==> src/rtl/video_soft_switches_if.sv <==
// CPU bus view seen by the Apple II+ video soft-switch block.
// The CPU side drives the bus; the switch block only observes it.
interface video_soft_switches_if;
    logic        phase0;
    logic [15:0] addr;
    logic        rw;

    modport master (
        output phase0,
        output addr,
        output rw
    );

    modport slave (
        input phase0,
        input addr,
        input rw
    );
endinterface

==> src/rtl/video_soft_switches.sv <==
// Apple II+ video soft switches $C050-$C057; mode changes held until a line edge.
// Define ANNUNCIATOR_EN to add the AN3..AN0 annunciators at $C058-$C05F.
module video_soft_switches #(
    parameter logic [6:0] H_LINE_START = 7'h00
) (
    input  logic                  CLOCK_50,
    input  logic                  RESET,
    video_soft_switches_if.slave  bus,
    input  logic [6:0]            H,
    output logic                  text_mode,
    output logic                  mix_mode,
    output logic                  page2,
    output logic                  hires_mode,
    output logic                  switch_strobe
`ifdef ANNUNCIATOR_EN
    ,
    output logic [3:0]            an
`endif
);

    logic       phase0_q, phase0_d;
    logic [6:0] h_q, h_d;
    logic       p_text_q, p_text_d;
    logic       p_mix_q, p_mix_d;
    logic       p_page2_q, p_page2_d;
    logic       p_hires_q, p_hires_d;
    logic       text_q, text_d;
    logic       mix_q, mix_d;
    logic       page2_q, page2_d;
    logic       hires_q, hires_d;
    logic       strobe_q, strobe_d;
`ifdef ANNUNCIATOR_EN
    logic [3:0] an_q, an_d;
`endif

    logic hit;
    logic fall;
    logic commit;
    logic boundary;
    logic rw_unused;

    // Reads and writes toggle switches alike, so rw carries no meaning here.
    assign rw_unused = bus.rw;

`ifdef ANNUNCIATOR_EN
    assign hit = (bus.addr[15:4] == 12'hC05);
`else
    assign hit = (bus.addr[15:3] == 13'h180A);
`endif

    assign fall     = phase0_q & ~bus.phase0;
    assign commit   = fall & hit;
    assign boundary = (H == H_LINE_START) && (h_q != H_LINE_START);

    always_comb begin
        phase0_d  = bus.phase0;
        h_d       = H;
        p_text_d  = p_text_q;
        p_mix_d   = p_mix_q;
        p_page2_d = p_page2_q;
        p_hires_d = p_hires_q;
        text_d    = text_q;
        mix_d     = mix_q;
        page2_d   = page2_q;
        hires_d   = hires_q;
        strobe_d  = commit;
`ifdef ANNUNCIATOR_EN
        an_d      = an_q;
`endif

        // Applied outputs take the pre-commit pending values.
        if (boundary) begin
            text_d  = p_text_q;
            mix_d   = p_mix_q;
            page2_d = p_page2_q;
            hires_d = p_hires_q;
        end

        if (commit && !bus.addr[3]) begin
            unique case (bus.addr[2:1])
                2'd0: p_text_d  = bus.addr[0];
                2'd1: p_mix_d   = bus.addr[0];
                2'd2: p_page2_d = bus.addr[0];
                2'd3: p_hires_d = bus.addr[0];
                default: ;
            endcase
        end

`ifdef ANNUNCIATOR_EN
        if (commit && bus.addr[3]) begin
            an_d[bus.addr[2:1]] = bus.addr[0];
        end
`endif
    end

    always_ff @(posedge CLOCK_50) begin
        if (RESET) begin
            phase0_q  <= 1'b0;
            h_q       <= H_LINE_START;
            p_text_q  <= 1'b1;
            p_mix_q   <= 1'b0;
            p_page2_q <= 1'b0;
            p_hires_q <= 1'b0;
            text_q    <= 1'b1;
            mix_q     <= 1'b0;
            page2_q   <= 1'b0;
            hires_q   <= 1'b0;
            strobe_q  <= 1'b0;
`ifdef ANNUNCIATOR_EN
            an_q      <= 4'b0000;
`endif
        end else begin
            phase0_q  <= phase0_d;
            h_q       <= h_d;
            p_text_q  <= p_text_d;
            p_mix_q   <= p_mix_d;
            p_page2_q <= p_page2_d;
            p_hires_q <= p_hires_d;
            text_q    <= text_d;
            mix_q     <= mix_d;
            page2_q   <= page2_d;
            hires_q   <= hires_d;
            strobe_q  <= strobe_d;
`ifdef ANNUNCIATOR_EN
            an_q      <= an_d;
`endif
        end
    end

    assign text_mode     = text_q;
    assign mix_mode      = mix_q;
    assign page2         = page2_q;
    assign hires_mode    = hires_q;
    assign switch_strobe = strobe_q;
`ifdef ANNUNCIATOR_EN
    assign an            = an_q;
`endif

endmodule
==> src/flat_wrapper.sv <==
// flat-port wrapper written by rule: the top's interface ports become plain ports
module video_soft_switches_flat 
#(
    parameter logic [6:0] H_LINE_START = 7'h00
)
  (CLOCK_50, RESET, H, text_mode, mix_mode, page2, hires_mode, switch_strobe, bus_phase0, bus_addr, bus_rw);
  video_soft_switches_if bus_i ();
  input  logic CLOCK_50;
  input  logic RESET;
  input  logic [6:0] H;
  output logic text_mode;
  output logic mix_mode;
  output logic page2;
  output logic hires_mode;
  output logic switch_strobe;
  input wire logic [$bits(bus_i.phase0)-1:0] bus_phase0;
  input wire logic [$bits(bus_i.addr)-1:0] bus_addr;
  input wire logic [$bits(bus_i.rw)-1:0] bus_rw;
  assign bus_i.phase0 = bus_phase0;
  assign bus_i.addr = bus_addr;
  assign bus_i.rw = bus_rw;
  video_soft_switches #(.H_LINE_START(H_LINE_START)) u_core (.CLOCK_50(CLOCK_50), .RESET(RESET), .bus(bus_i), .H(H), .text_mode(text_mode), .mix_mode(mix_mode), .page2(page2), .hires_mode(hires_mode), .switch_strobe(switch_strobe));
endmodule
==> config.mk <==
export PLATFORM = ihp-sg13g2
export DESIGN_NAME = video_soft_switches_flat
export DESIGN_NICKNAME = d
export VERILOG_FILES = /design/src/rtl/video_soft_switches_if.sv /design/src/rtl/video_soft_switches.sv /design/src/flat_wrapper.sv
export SDC_FILE = /design/constraint.sdc
export NUM_CORES = 1
export LEC_CHECK = 0
export BUFFER_PORTS_ARGS = -buffer_cell sg13g2_buf_4
export CORE_AREA = 18 18 81 84
export DETAILED_ROUTE_END_ITERATION = 12
export DIE_AREA = 0 0 99 102
export SLEW_MARGIN = 10
export SYNTH_ARGS = -nofsm -noshare
export SYNTH_HDL_FRONTEND = slang
export SYNTH_SLANG_ARGS = --single-unit
==> constraint.sdc <==
create_clock -name CLOCK_50 -period 3.3 [get_ports CLOCK_50]
set_clock_uncertainty 0.15 [all_clocks]
set_input_delay 0.33 -clock CLOCK_50 [delete_from_list [all_inputs] [get_ports CLOCK_50]]
set_output_delay 0.33 -clock CLOCK_50 [all_outputs]
set_load 0.05 [all_outputs]
==> results of run 1 <==
[cell families (layout without fill, tap and decap cells)]
| family | Yosys count | count (layout) | synth area share (%) |
|---|---|---|---|
| AO/OA/AOI/OAI | 7 | 7 | 4.61 |
| buffers and inverters | 4 | 42 | 1.84 |
| flip-flops | 17 | 17 | 60.4 |
| multiplexers | 4 | 4 | 5.26 |
| other | 1 | 17 | 0.526 |
| AND/OR/NAND/NOR | 39 | 39 | 27.4 |
[state kept, by name (all words and copies together) (netlist names)]
name and flops:
u_core.h_q 7, u_core.hires_mode 1, u_core.mix_mode 1, u_core.p_hires_q 1
u_core.p_mix_q 1, u_core.p_page2_q 1, u_core.p_text_q 1, u_core.page2 1
u_core.phase0_q 1, u_core.switch_strobe 1, u_core.text_mode 1
[cell usage after synthesis (all sizes together)]
cell	n
a21oi	3
and2	2
buf	2
dfrbpq	17
inv	2
mux2	4
nand2	2
nand3	4
nand3b	1
nand4	2
nor2	2
nor2b	14
nor3	3
nor4	7
o21ai	4
or2	2
tiehi	1
[metrics by stage]
| stage | area (um^2) | power, W |
|---|---|---|
| 6_report | 1990 | 0.000390 |
| 5_1_grt | 1990 | 0.000406 |
| 4_1_cts | 1990 | 0.000394 |
| 3_5_place_dp | 1930 | 0.000313 |
| 3_3_place_gp | 1930 | 0.000312 |
| 2_1_floorplan | 1500 | 0.000294 |
[metal layers]
metal   vias up  track usage [%]  part of all wire (%)
Metal5        -                0                     0
Metal4        0                0                     0
Metal3        0             7.10                    45
Metal2      244             9.64                    55
Metal1      356                -                     -
[worst max-delay path by stage]
| stage | start | to | slack, ns | cells past startpoint |
|---|---|---|---|---|
| floorplan | bus_addr[11] | u_core.p_hires_q$_SDFFE_PP0P_ | 1.98 | 4 |
| global placement | bus_addr[11] | u_core.p_text_q$_SDFFE_PP1P_ | 1.81 | 5 |
| detailed placement | bus_addr[11] | u_core.p_text_q$_SDFFE_PP1P_ | 1.79 | 5 |
| CTS | bus_addr[11] | u_core.p_text_q$_SDFFE_PP1P_ | 2.01 | 5 |
| global route | bus_addr[11] | u_core.p_mix_q$_SDFFE_PP0P_ | 1.95 | 5 |
| finish | bus_addr[11] | u_core.p_mix_q$_SDFFE_PP0P_ | 2.00 | 5 |
[power by group]
| group | total, W | switching (W) | internal [W] |
|---|---|---|---|
| Sequential | 0.000279 | 0.000000876 | 0.000278 |
| Clock | 0.0000808 | 0.0000479 | 0.0000328 |
| Combinational | 0.0000296 | 0.0000107 | 0.0000188 |
[cell type report]
class,count,share of cell area [%]
Clock inverter,3,0.820
Tie cell,17,6.19
Clock buffer,5,2.28
Timing Repair Buffer,32,22.6
Inverter,2,0.546
Sequential cell,17,41.8
Multi-Input combinational cell,50,25.8
[critical path, stage by stage]
cell and delay (ns):
buf_4 0.06, nor4_2 0.13, nand4_1 0.26, nor4_1 0.24, mux2_1 0.21
==> impl_metrics.py, run 1 <==
metrics = {
    "flow_run": {
        "cap_viol_max_count": 0,
    },
    "synthesis": {
        "post-synth-top-area-fraction_pct": 60.4,
        "yosys_register_bits": 17,
        "synth_cell_type_count": 18,
        "ys_seq_area_share_pct": 60.4,
        "post_synth_inst_count": 72,
        "synth.area.top_cells": "dfrbpq_1 (60%), nor2b_1 (9.2%), mux2_1 (5.3%)",
        "syn_area_per_cell_um2": 19.2,
        "synth_top_cell_by_area": "dfrbpq_1",
        "number_of_warnings_issued_by_yosys": 1,
        "syn_area_um2": 1380,
    },
    "clock_tree": {
        "tritoncts": "built",
        "depth_of_the_cts_h_tree": 2,
        "post_cts_repair_setup_buffers": 0,
        "cts.path.max_buffers": 2,
        "clk_latency_ns": 0.19,
        "cts.clk_slew.worst_paths_ns": 0.05,
        "ctsRootBufferMaster": "buf_2",
        "cts-resized-gates": 0,
        "numCtsBuffers": 5,
        "postCtsHoldBufs": 0,
        "cts_sinks": 17,
    },
    "pwr": {
        "worst_ir_drop_vdd_mv": 0.742,
        "power-per-cell-area_nw_per_um2": 196,
        "leakage_nw": 134,
    },
    "worst_setup_path": {
        "worst_r2r_startpoint": "u_core.phase0_q$_SDFF_PP0_",
        "worstPathArrival_ns": 1.23,
        "rr_worst_depth": 3,
        "worst_setup_path_start_kind": "primary input",
        "path_class": "primary input to flop",
        "critPathMaxFanout": 5,
        "cp_data_required_time_ns": 3.23,
        "worst_r2r_endpoint": "u_core.p_mix_q$_SDFFE_PP0P_",
        "critical_path.endpoint_type": "flop",
        "reg2reg_slack_ns": 2.19,
    },
    "floorplanning": {
        "fp.dieArea_um2": 10100,
        "core_region_area_um2": 4010,
        "nWellTaps": 0,
        "fp-row-count": 17,
        "die-width_um": 99,
        "dieHeight_um": 102,
        "initial_utilization_pct": 34.4,
        "boundaryPins": 32,
    },
    "place": {
        "finalWeightedCongestion": 0.548,
        "placement.io_buffers": 30,
        "place_ws_ns": 1.79,
        "placedCellCount": 118,
        "hpwlAfterDp_um": 2040,
    },
    "sta": {
        "drv_fanout": 0,
        "timing.final.crit_period_ns": 1.30,
        "achievable-frequency_ghz": 0.770,
        "timing.hold.ws_ns": 0.123,
        "finalMaxSlewViolations": 0,
        "timing_worst_slew_pin_value_ns": 0.238,
        "setup_violations": 0,
        "final.period_utilization_pct": 39.3,
        "fin_setup_tns_ns": 0,
        "relSlewSlack_pct": 90.5,
        "setup_repair_after_global_routing_missed_its_margin": "false",
        "timing.final.ws_setup_ns": 2.00,
        "final_hold_viol_count": 0,
    },
    "worst_hold_path": {
        "min_path_type": "primary input to flop",
        "hold_path.startpoint": "RESET",
        "min_path_cells": 2,
        "hold_end": "u_core.hires_mode$_SDFFE_PP0P_",
    },
    "layout": {
        "synthToLayoutAreaGrowth_pct": 44.5,
        "diodes": 0,
        "layout.core_utilization_pct": 49.7,
        "layout.filler_cells": 250,
        "fin_cells": 126,
        "finish.net_count": 152,
        "layout_commonest_cell": "buf_4",
        "mostFrequentLayoutCells": "buf_4 (30), dfrbpq_1 (17), tiehi (17)",
        "final_layout_size_suffix_gt1_share_pct": 28.6,
        "multi_input_area_um2": 513,
        "seq_area_um2": 833,
    },
    "detailed_routing": {
        "initial_drc_count": 22,
        "route.metal3.wl_um": 1110,
        "dr_wl_metal4_um": 0,
        "ant_nets": 0,
        "postRouteWirelength_um": 2460,
        "route.vias.total": 600,
        "drc": 0,
        "mean_number_of_vias_per_cell": 4.76,
        "wirelength_metal2_um": 1350,
        "route.detailed.wl_per_inst_um": 19.5,
        "dr.pass1.iters": 2,
    },
    "global_route": {
        "grt_pass1_wl_um": 4180,
        "leftover_overflow_at_the_end_of_global_routing": 0,
        "via_count_of_the_first_global_routing_pass": 688,
        "antenna_violations_before_repair": 0,
        "maximum_number_of_pins_on_one_net_before_global_route_repair": 9,
        "grtUsageTotal_pct": 4.13,
    },
    "run_status": {
        "status": "completed",
    },
}
Note: power is estimated with default switching activity, not from simulation.
==> run 2, diff against run 1 <==
clock period = 1.2 ns   (was 3.3 ns; I/O delays follow)
==> run 2 against run 1 <==
Compared with the run above:
- register-to-register slack lost 2.0 ns
- clock power grew to 2.7 times the previous value
- wire length grew 9.1%
- critical path type unchanged
- final cell count grew 8.7%
- largest power group unchanged
==> impl_metrics.py, run 2 (synthesized netlist as in run 1, its figures left out) <==
metrics = {
    "detailed_routing": {
        "ant_nets": 0,
        "route.detailed.wl_per_inst_um": 19.6,
        "mean_number_of_vias_per_cell": 4.59,
        "drc": 0,
        "postRouteWirelength_um": 2680,
        "route.vias.total": 629,
        "initial_drc_count": 23,
        "dr.pass1.iters": 3,
    },
    "global_route": {
        "leftover_overflow_at_the_end_of_global_routing": 0,
        "antenna_violations_before_repair": 0,
        "maximum_number_of_pins_on_one_net_before_global_route_repair": 9,
        "via_count_of_the_first_global_routing_pass": 722,
        "grtUsageTotal_pct": 4.19,
        "grt_pass1_wl_um": 4350,
    },
    "clock_tree": {
        "cts.clk_slew.worst_paths_ns": 0.06,
        "clk_latency_ns": 0.19,
        "tritoncts": "built",
        "depth_of_the_cts_h_tree": 2,
        "cts.path.max_buffers": 2,
        "ctsRootBufferMaster": "buf_2",
        "cts_sinks": 17,
        "numCtsBuffers": 5,
    },
    "worst_setup_path": {
        "path_class": "primary input to flop",
        "critical_path.endpoint_type": "flop",
        "worst_setup_path_start_kind": "primary input",
        "timing.critical_path.cells": "dlygate4sd3_1 -> buf_4 -> nor3_2 -> and2_1 -> nand3_1 -> a21oi_1",
        "worstPathArrival_ns": 1.01,
        "crit_slowest_cell": "dlygate4sd3_1",
        "worst-path-buf-inv": 2,
        "critPathMaxFanout": 4,
        "critical-path-max-stage-delay_ns": 0.36,
        "cp_data_required_time_ns": 1.12,
        "cp_top_family": "buffers and inverters",
    },
    "place": {
        "placement.io_buffers": 30,
        "finalWeightedCongestion": 0.539,
        "place_ws_ns": -0.0167,
        "placedCellCount": 120,
        "hpwlAfterDp_um": 2090,
    },
    "worst_hold_path": {
        "min_path_type": "primary input to flop",
    },
    "run_status": {
        "status": "completed",
    },
    "sta": {
        "final.period_utilization_pct": 91.1,
        "finalMaxSlewViolations": 0,
        "setup_violations": 0,
        "timing.final.crit_period_ns": 1.09,
        "relSlewSlack_pct": 89.8,
        "timing.final.ws_setup_ns": 0.106,
        "final_hold_viol_count": 0,
        "timing_worst_slew_pin_value_ns": 0.255,
        "achievable-frequency_ghz": 0.914,
        "drv_fanout": 0,
        "setup_repair_after_global_routing_missed_its_margin": "false",
    },
    "layout": {
        "synthToLayoutAreaGrowth_pct": 57.5,
        "largest_register_ffs": 7,
        "diodes": 0,
        "layout.core_utilization_pct": 54.2,
        "final_layout_size_suffix_gt1_share_pct": 28.5,
        "mostFrequentLayoutCells": "buf_4 (31), dfrbpq_1 (17), tiehi (17)",
        "finish.net_count": 163,
        "layout_commonest_cell": "buf_4",
        "largest-register": "u_core.h_q",
        "layout.filler_cells": 232,
        "fin_cells": 137,
    },
    "floorplanning": {
        "dieHeight_um": 102,
        "fp.dieArea_um2": 10100,
        "fp-row-count": 17,
        "core_region_area_um2": 4010,
        "initial_utilization_pct": 34.4,
        "nWellTaps": 0,
        "die-width_um": 99,
        "boundaryPins": 32,
    },
    "pwr": {
        "worst_ir_drop_vdd_mv": 2.62,
        "power-per-cell-area_nw_per_um2": 503,
        "leakage_nw": 128,
    },
    "flow_run": {
        "cap_viol_max_count": 0,
    },
}
[run 2: cell count changes in the layout (fill, tap and decap cells not counted), sizes merged]
cell | before | now
dlygate4sd3 | 0 | 9
buf | 37 | 39
[run 2: final cells by class]
cell class,count,area (um^2),area share (%)
clock buffer,5,45.4,2.09
clock inverter,3,16.3,0.752
inverter,2,10.9,0.501
multi-input combinational,50,524,24.1
sequential,17,833,38.3
tie,17,123,5.68
timing repair buffer,43,619,28.5
[run 2: stage by stage]
stage	hold WS (ns)	TNS, ns	total power [W]	cell area [um^2]
floorplan	0.0601	0	0.000808	1500
global placement	0.129	-0.00263	0.000860	1950
detailed placement	0.129	-0.0322	0.000861	1950
CTS	0.0330	0	0.00110	2160
global route	0.0209	0	0.00114	2170
finish	0.0406	0	0.00109	2170
[run 2: what timing repair did]
| item | in CTS | in global routing |
|---|---|---|
| setup buffers | 0 | 0 |
| hold buffers | 9 | 0 |
| endpoints found under the hold margin | 12 | 0 |
| endpoints found under the setup margin | 0 | 4 |
| gates resized for setup | 0 | 2 |
[run 2: final timing paths]
path                                    start                         endpoint  slack (ns)  cells after the start
hold / removal                   bus_addr[14]  u_core.switch_strobe$_SDFF_PP0_        0.04                      4
setup reg to reg   u_core.phase0_q$_SDFF_PP0_    u_core.p_hires_q$_SDFFE_PP0P_        0.17                      4
hold reg to reg   u_core.p_mix_q$_SDFFE_PP0P_     u_core.mix_mode$_SDFFE_PP0P_        0.14                      2
setup / recovery                         H[1]        u_core.page2$_SDFFE_PP0P_        0.11                      6
[run 2: metal layers]
layer / part of all wire (%) / vias up / wire length, um / track usage (%)
Metal5: 0 / - / 0 / 0
Metal4: 0 / 0 / 0 / 0
Metal1: - / 375 / - / -
Metal3: 41 / 0 / 1110 / 6.35
Metal2: 59 / 254 / 1580 / 10.9
[run 2: report_power, final]
part,switching [W],total [W],internal (W)
clock,0.000132,0.000222,0.0000902
sequential,0.00000251,0.000768,0.000765
combinational,0.0000337,0.000102,0.0000678
total,0.000168,0.00109,0.000923
[run 2: worst register-to-register path, delay by kind of cell, from the launching register on]
family / cells / stage delay, ns
buffers and inverters: 1 / 0.11
DFF: 1 / 0.18
and+or+nand+nor: 2 / 0.28
muxes: 1 / 0.20
==> run 3, diff against run 2 <==
PLACE_DENSITY_LB_ADDON = 0.2   (was unset)
==> run 3 against run 2 <==
Compared with the run above:
- die area is the same
- via count down 1.1%
- critical endpoint is now u_core.mix_mode$_SDFFE_PP0P_
- wire length down 1.8%
- register-to-register slack hardly changed
- final area shrank 0.42%
- setup slack better by 0.0033 ns
- final cell count unchanged
- clock-buffer cell count is the same
- utilization down 0.23 points
- worst hold slack improved by 0.0035 ns
==> impl_metrics.py, run 3 (synthesized netlist as in run 1, its figures left out) <==
metrics = {
    "run_status": {
        "status": "completed",
    },
    "pwr": {
        "power.net_switching_w": 0.000160,
        "internal_power_w": 0.000922,
        "worst_ir_drop_vdd_mv": 3.96,
        "leakage_nw": 131,
        "seq_power_share_pct": 70.9,
        "power.clock.fraction_pct": 19.9,
        "combinationalPowerShare_pct": 9.2,
        "netSwitchingFraction_pct": 14.8,
        "power-per-cell-area_nw_per_um2": 500,
    },
    "clock_tree": {
        "depth_of_the_cts_h_tree": 2,
        "tritoncts": "built",
        "cts.clk_slew.worst_paths_ns": 0.05,
        "post_cts_repair_setup_buffers": 0,
        "numCtsBuffers": 5,
        "clk_latency_ns": 0.18,
        "ctsRootBufferMaster": "buf_2",
        "cts_sinks": 17,
        "cts.path.max_buffers": 2,
    },
    "sta": {
        "setup_repair_after_global_routing_missed_its_margin": "false",
        "timing_worst_slew_pin_value_ns": 0.235,
        "timing.final.crit_period_ns": 1.09,
        "achievable-frequency_ghz": 0.917,
        "final.period_utilization_pct": 90.9,
        "timing.hold.ws_ns": 0.0441,
        "setup_violations": 0,
        "drv_fanout": 0,
        "finalMaxSlewViolations": 0,
        "relSlewSlack_pct": 90.6,
        "fin_setup_tns_ns": 0,
        "timing.final.ws_setup_ns": 0.110,
        "final_hold_viol_count": 0,
    },
    "worst_hold_path": {
        "hold_path.startpoint": "bus_addr[14]",
        "min_path_cells": 4,
        "min_path_type": "primary input to flop",
    },
    "worst_setup_path": {
        "crit_slowest_cell": "dlygate4sd3_1",
        "timing.critical_path.cells": "dlygate4sd3_1 -> buf_4 -> nor3_2 -> and2_1 -> nand3_1 -> a21oi_1",
        "worst_setup_path_start_kind": "primary input",
        "path_class": "primary input to flop",
        "worst_r2r_startpoint": "u_core.phase0_q$_SDFF_PP0_",
        "critical-path-max-stage-delay_ns": 0.36,
        "cp-endpoint": "u_core.mix_mode$_SDFFE_PP0P_",
        "critical_path.endpoint_type": "flop",
        "reg2reg_slack_ns": 0.18,
        "critPathMaxFanout": 4,
        "worstPathArrival_ns": 1.00,
        "worstSetupStartpoint": "H[0]",
        "rr_worst_depth": 4,
        "cp_data_required_time_ns": 1.11,
        "worst_r2r_endpoint": "u_core.p_text_q$_SDFFE_PP1P_",
    },
    "floorplanning": {
        "initial_utilization_pct": 34.4,
        "core_region_area_um2": 4010,
        "boundaryPins": 32,
        "fp.dieArea_um2": 10100,
        "dieHeight_um": 102,
        "fp-row-count": 17,
        "die-width_um": 99,
        "nWellTaps": 0,
    },
    "global_route": {
        "grtUsageTotal_pct": 4.26,
        "maximum_number_of_pins_on_one_net_before_global_route_repair": 8,
        "grt_pass1_wl_um": 4530,
        "leftover_overflow_at_the_end_of_global_routing": 0,
        "antenna_violations_before_repair": 0,
        "via_count_of_the_first_global_routing_pass": 717,
    },
    "detailed_routing": {
        "wirelength_metal2_um": 1500,
        "route.metal3.wl_um": 1130,
        "dr.pass1.iters": 4,
        "uppermost_layer_routed": "Metal4",
        "mean_number_of_vias_per_cell": 4.54,
        "route.vias.total": 622,
        "route.detailed.wl_per_inst_um": 19.2,
        "initial_drc_count": 36,
        "drc": 0,
        "dr_wl_metal4_um": 4,
        "ant_nets": 0,
        "postRouteWirelength_um": 2630,
    },
    "place": {
        "finalWeightedCongestion": 0.574,
        "placement.io_buffers": 30,
        "hpwlAfterDp_um": 2180,
        "place_ws_ns": -0.00383,
        "placed_cell_area_um2": 1960,
    },
    "layout": {
        "finish.net_count": 163,
        "mostFrequentLayoutCells": "buf_4 (31), dfrbpq_1 (17), tiehi (17)",
        "design_area_um2": 2160,
        "largest-register": "u_core.h_q",
        "synthToLayoutAreaGrowth_pct": 56.8,
        "layout_commonest_cell": "buf_4",
        "largest_register_ffs": 7,
        "final_layout_size_suffix_gt1_share_pct": 28.5,
        "diodes": 0,
    },
    "flow_run": {
        "cap_viol_max_count": 0,
    },
}
[run 3: cell types whose count changed in the layout (fill, tap and decap cells not counted)]
cell and change:
dlygate4sd3_1 -1, buf_1 +1
[run 3: power groups by stage]
stage	Sequential [W]	Clock (W)	Combinational (W)
final	0.000768	0.000215	0.0000997
after global routing	0.000767	0.000249	0.000109
after CTS	0.000767	0.000223	0.0000979
after detailed placement	0.000779	0	0.0000822
after global placement	0.000779	0	0.0000810
after floorplan	0.000779	0	0.0000294
[run 3: worst min path at each step]
| stage | slack, ns | end |
|---|---|---|
| CTS | 0.04 | u_core.switch_strobe$_SDFF_PP0_ |
| global route | 0.04 | u_core.p_text_q$_SDFFE_PP1P_ |
| floorplan | 0.06 | u_core.h_q[0]$_SDFF_PP0_ |
| finish | 0.04 | u_core.switch_strobe$_SDFF_PP0_ |
| detailed placement | 0.13 | u_core.h_q[0]$_SDFF_PP0_ |
| global placement | 0.13 | u_core.h_q[4]$_SDFF_PP0_ |
[run 3: metal layers]
layer | vias to the layer above | GRT usage [%]
Metal5 | - | 0
Metal4 | 0 | 0
Metal3 | 4 | 6.39
Metal2 | 241 | 11.1
Metal1 | 377 | -
[run 3: layout make-up]
cell class | count | area, um^2
Clock buffer | 5 | 45.4
Clock inverter | 3 | 16.3
Fill cell | 222 | 1850
Inverter | 2 | 10.9
Multi-Input combinational cell | 50 | 524
Sequential cell | 17 | 833
Tie cell | 17 | 123
Timing Repair Buffer | 43 | 610
[run 3: critical path, delay by kind of cell]
kind / cells / cell delay (ns)
compound gates: 1 / 0.07
simple gates: 3 / 0.36
buf+inv: 2 / 0.44
[run 3: what timing repair did]
item / in CTS / in global routing
setup endpoints to repair: 0 / 4
hold buffers: 8 / 0
endpoints found under the hold margin: 8 / 0
gates resized for setup: 0 / 2
[run 3: stage by stage]
step                      util (%)  total power, W  cells
after global placement        48.9        0.000860    121
after floorplan                  -        0.000808     88
after global routing          53.9         0.00112    137
after detailed placement      48.9        0.000861    121
final                         53.9         0.00108    137
after CTS                     53.7         0.00109    137
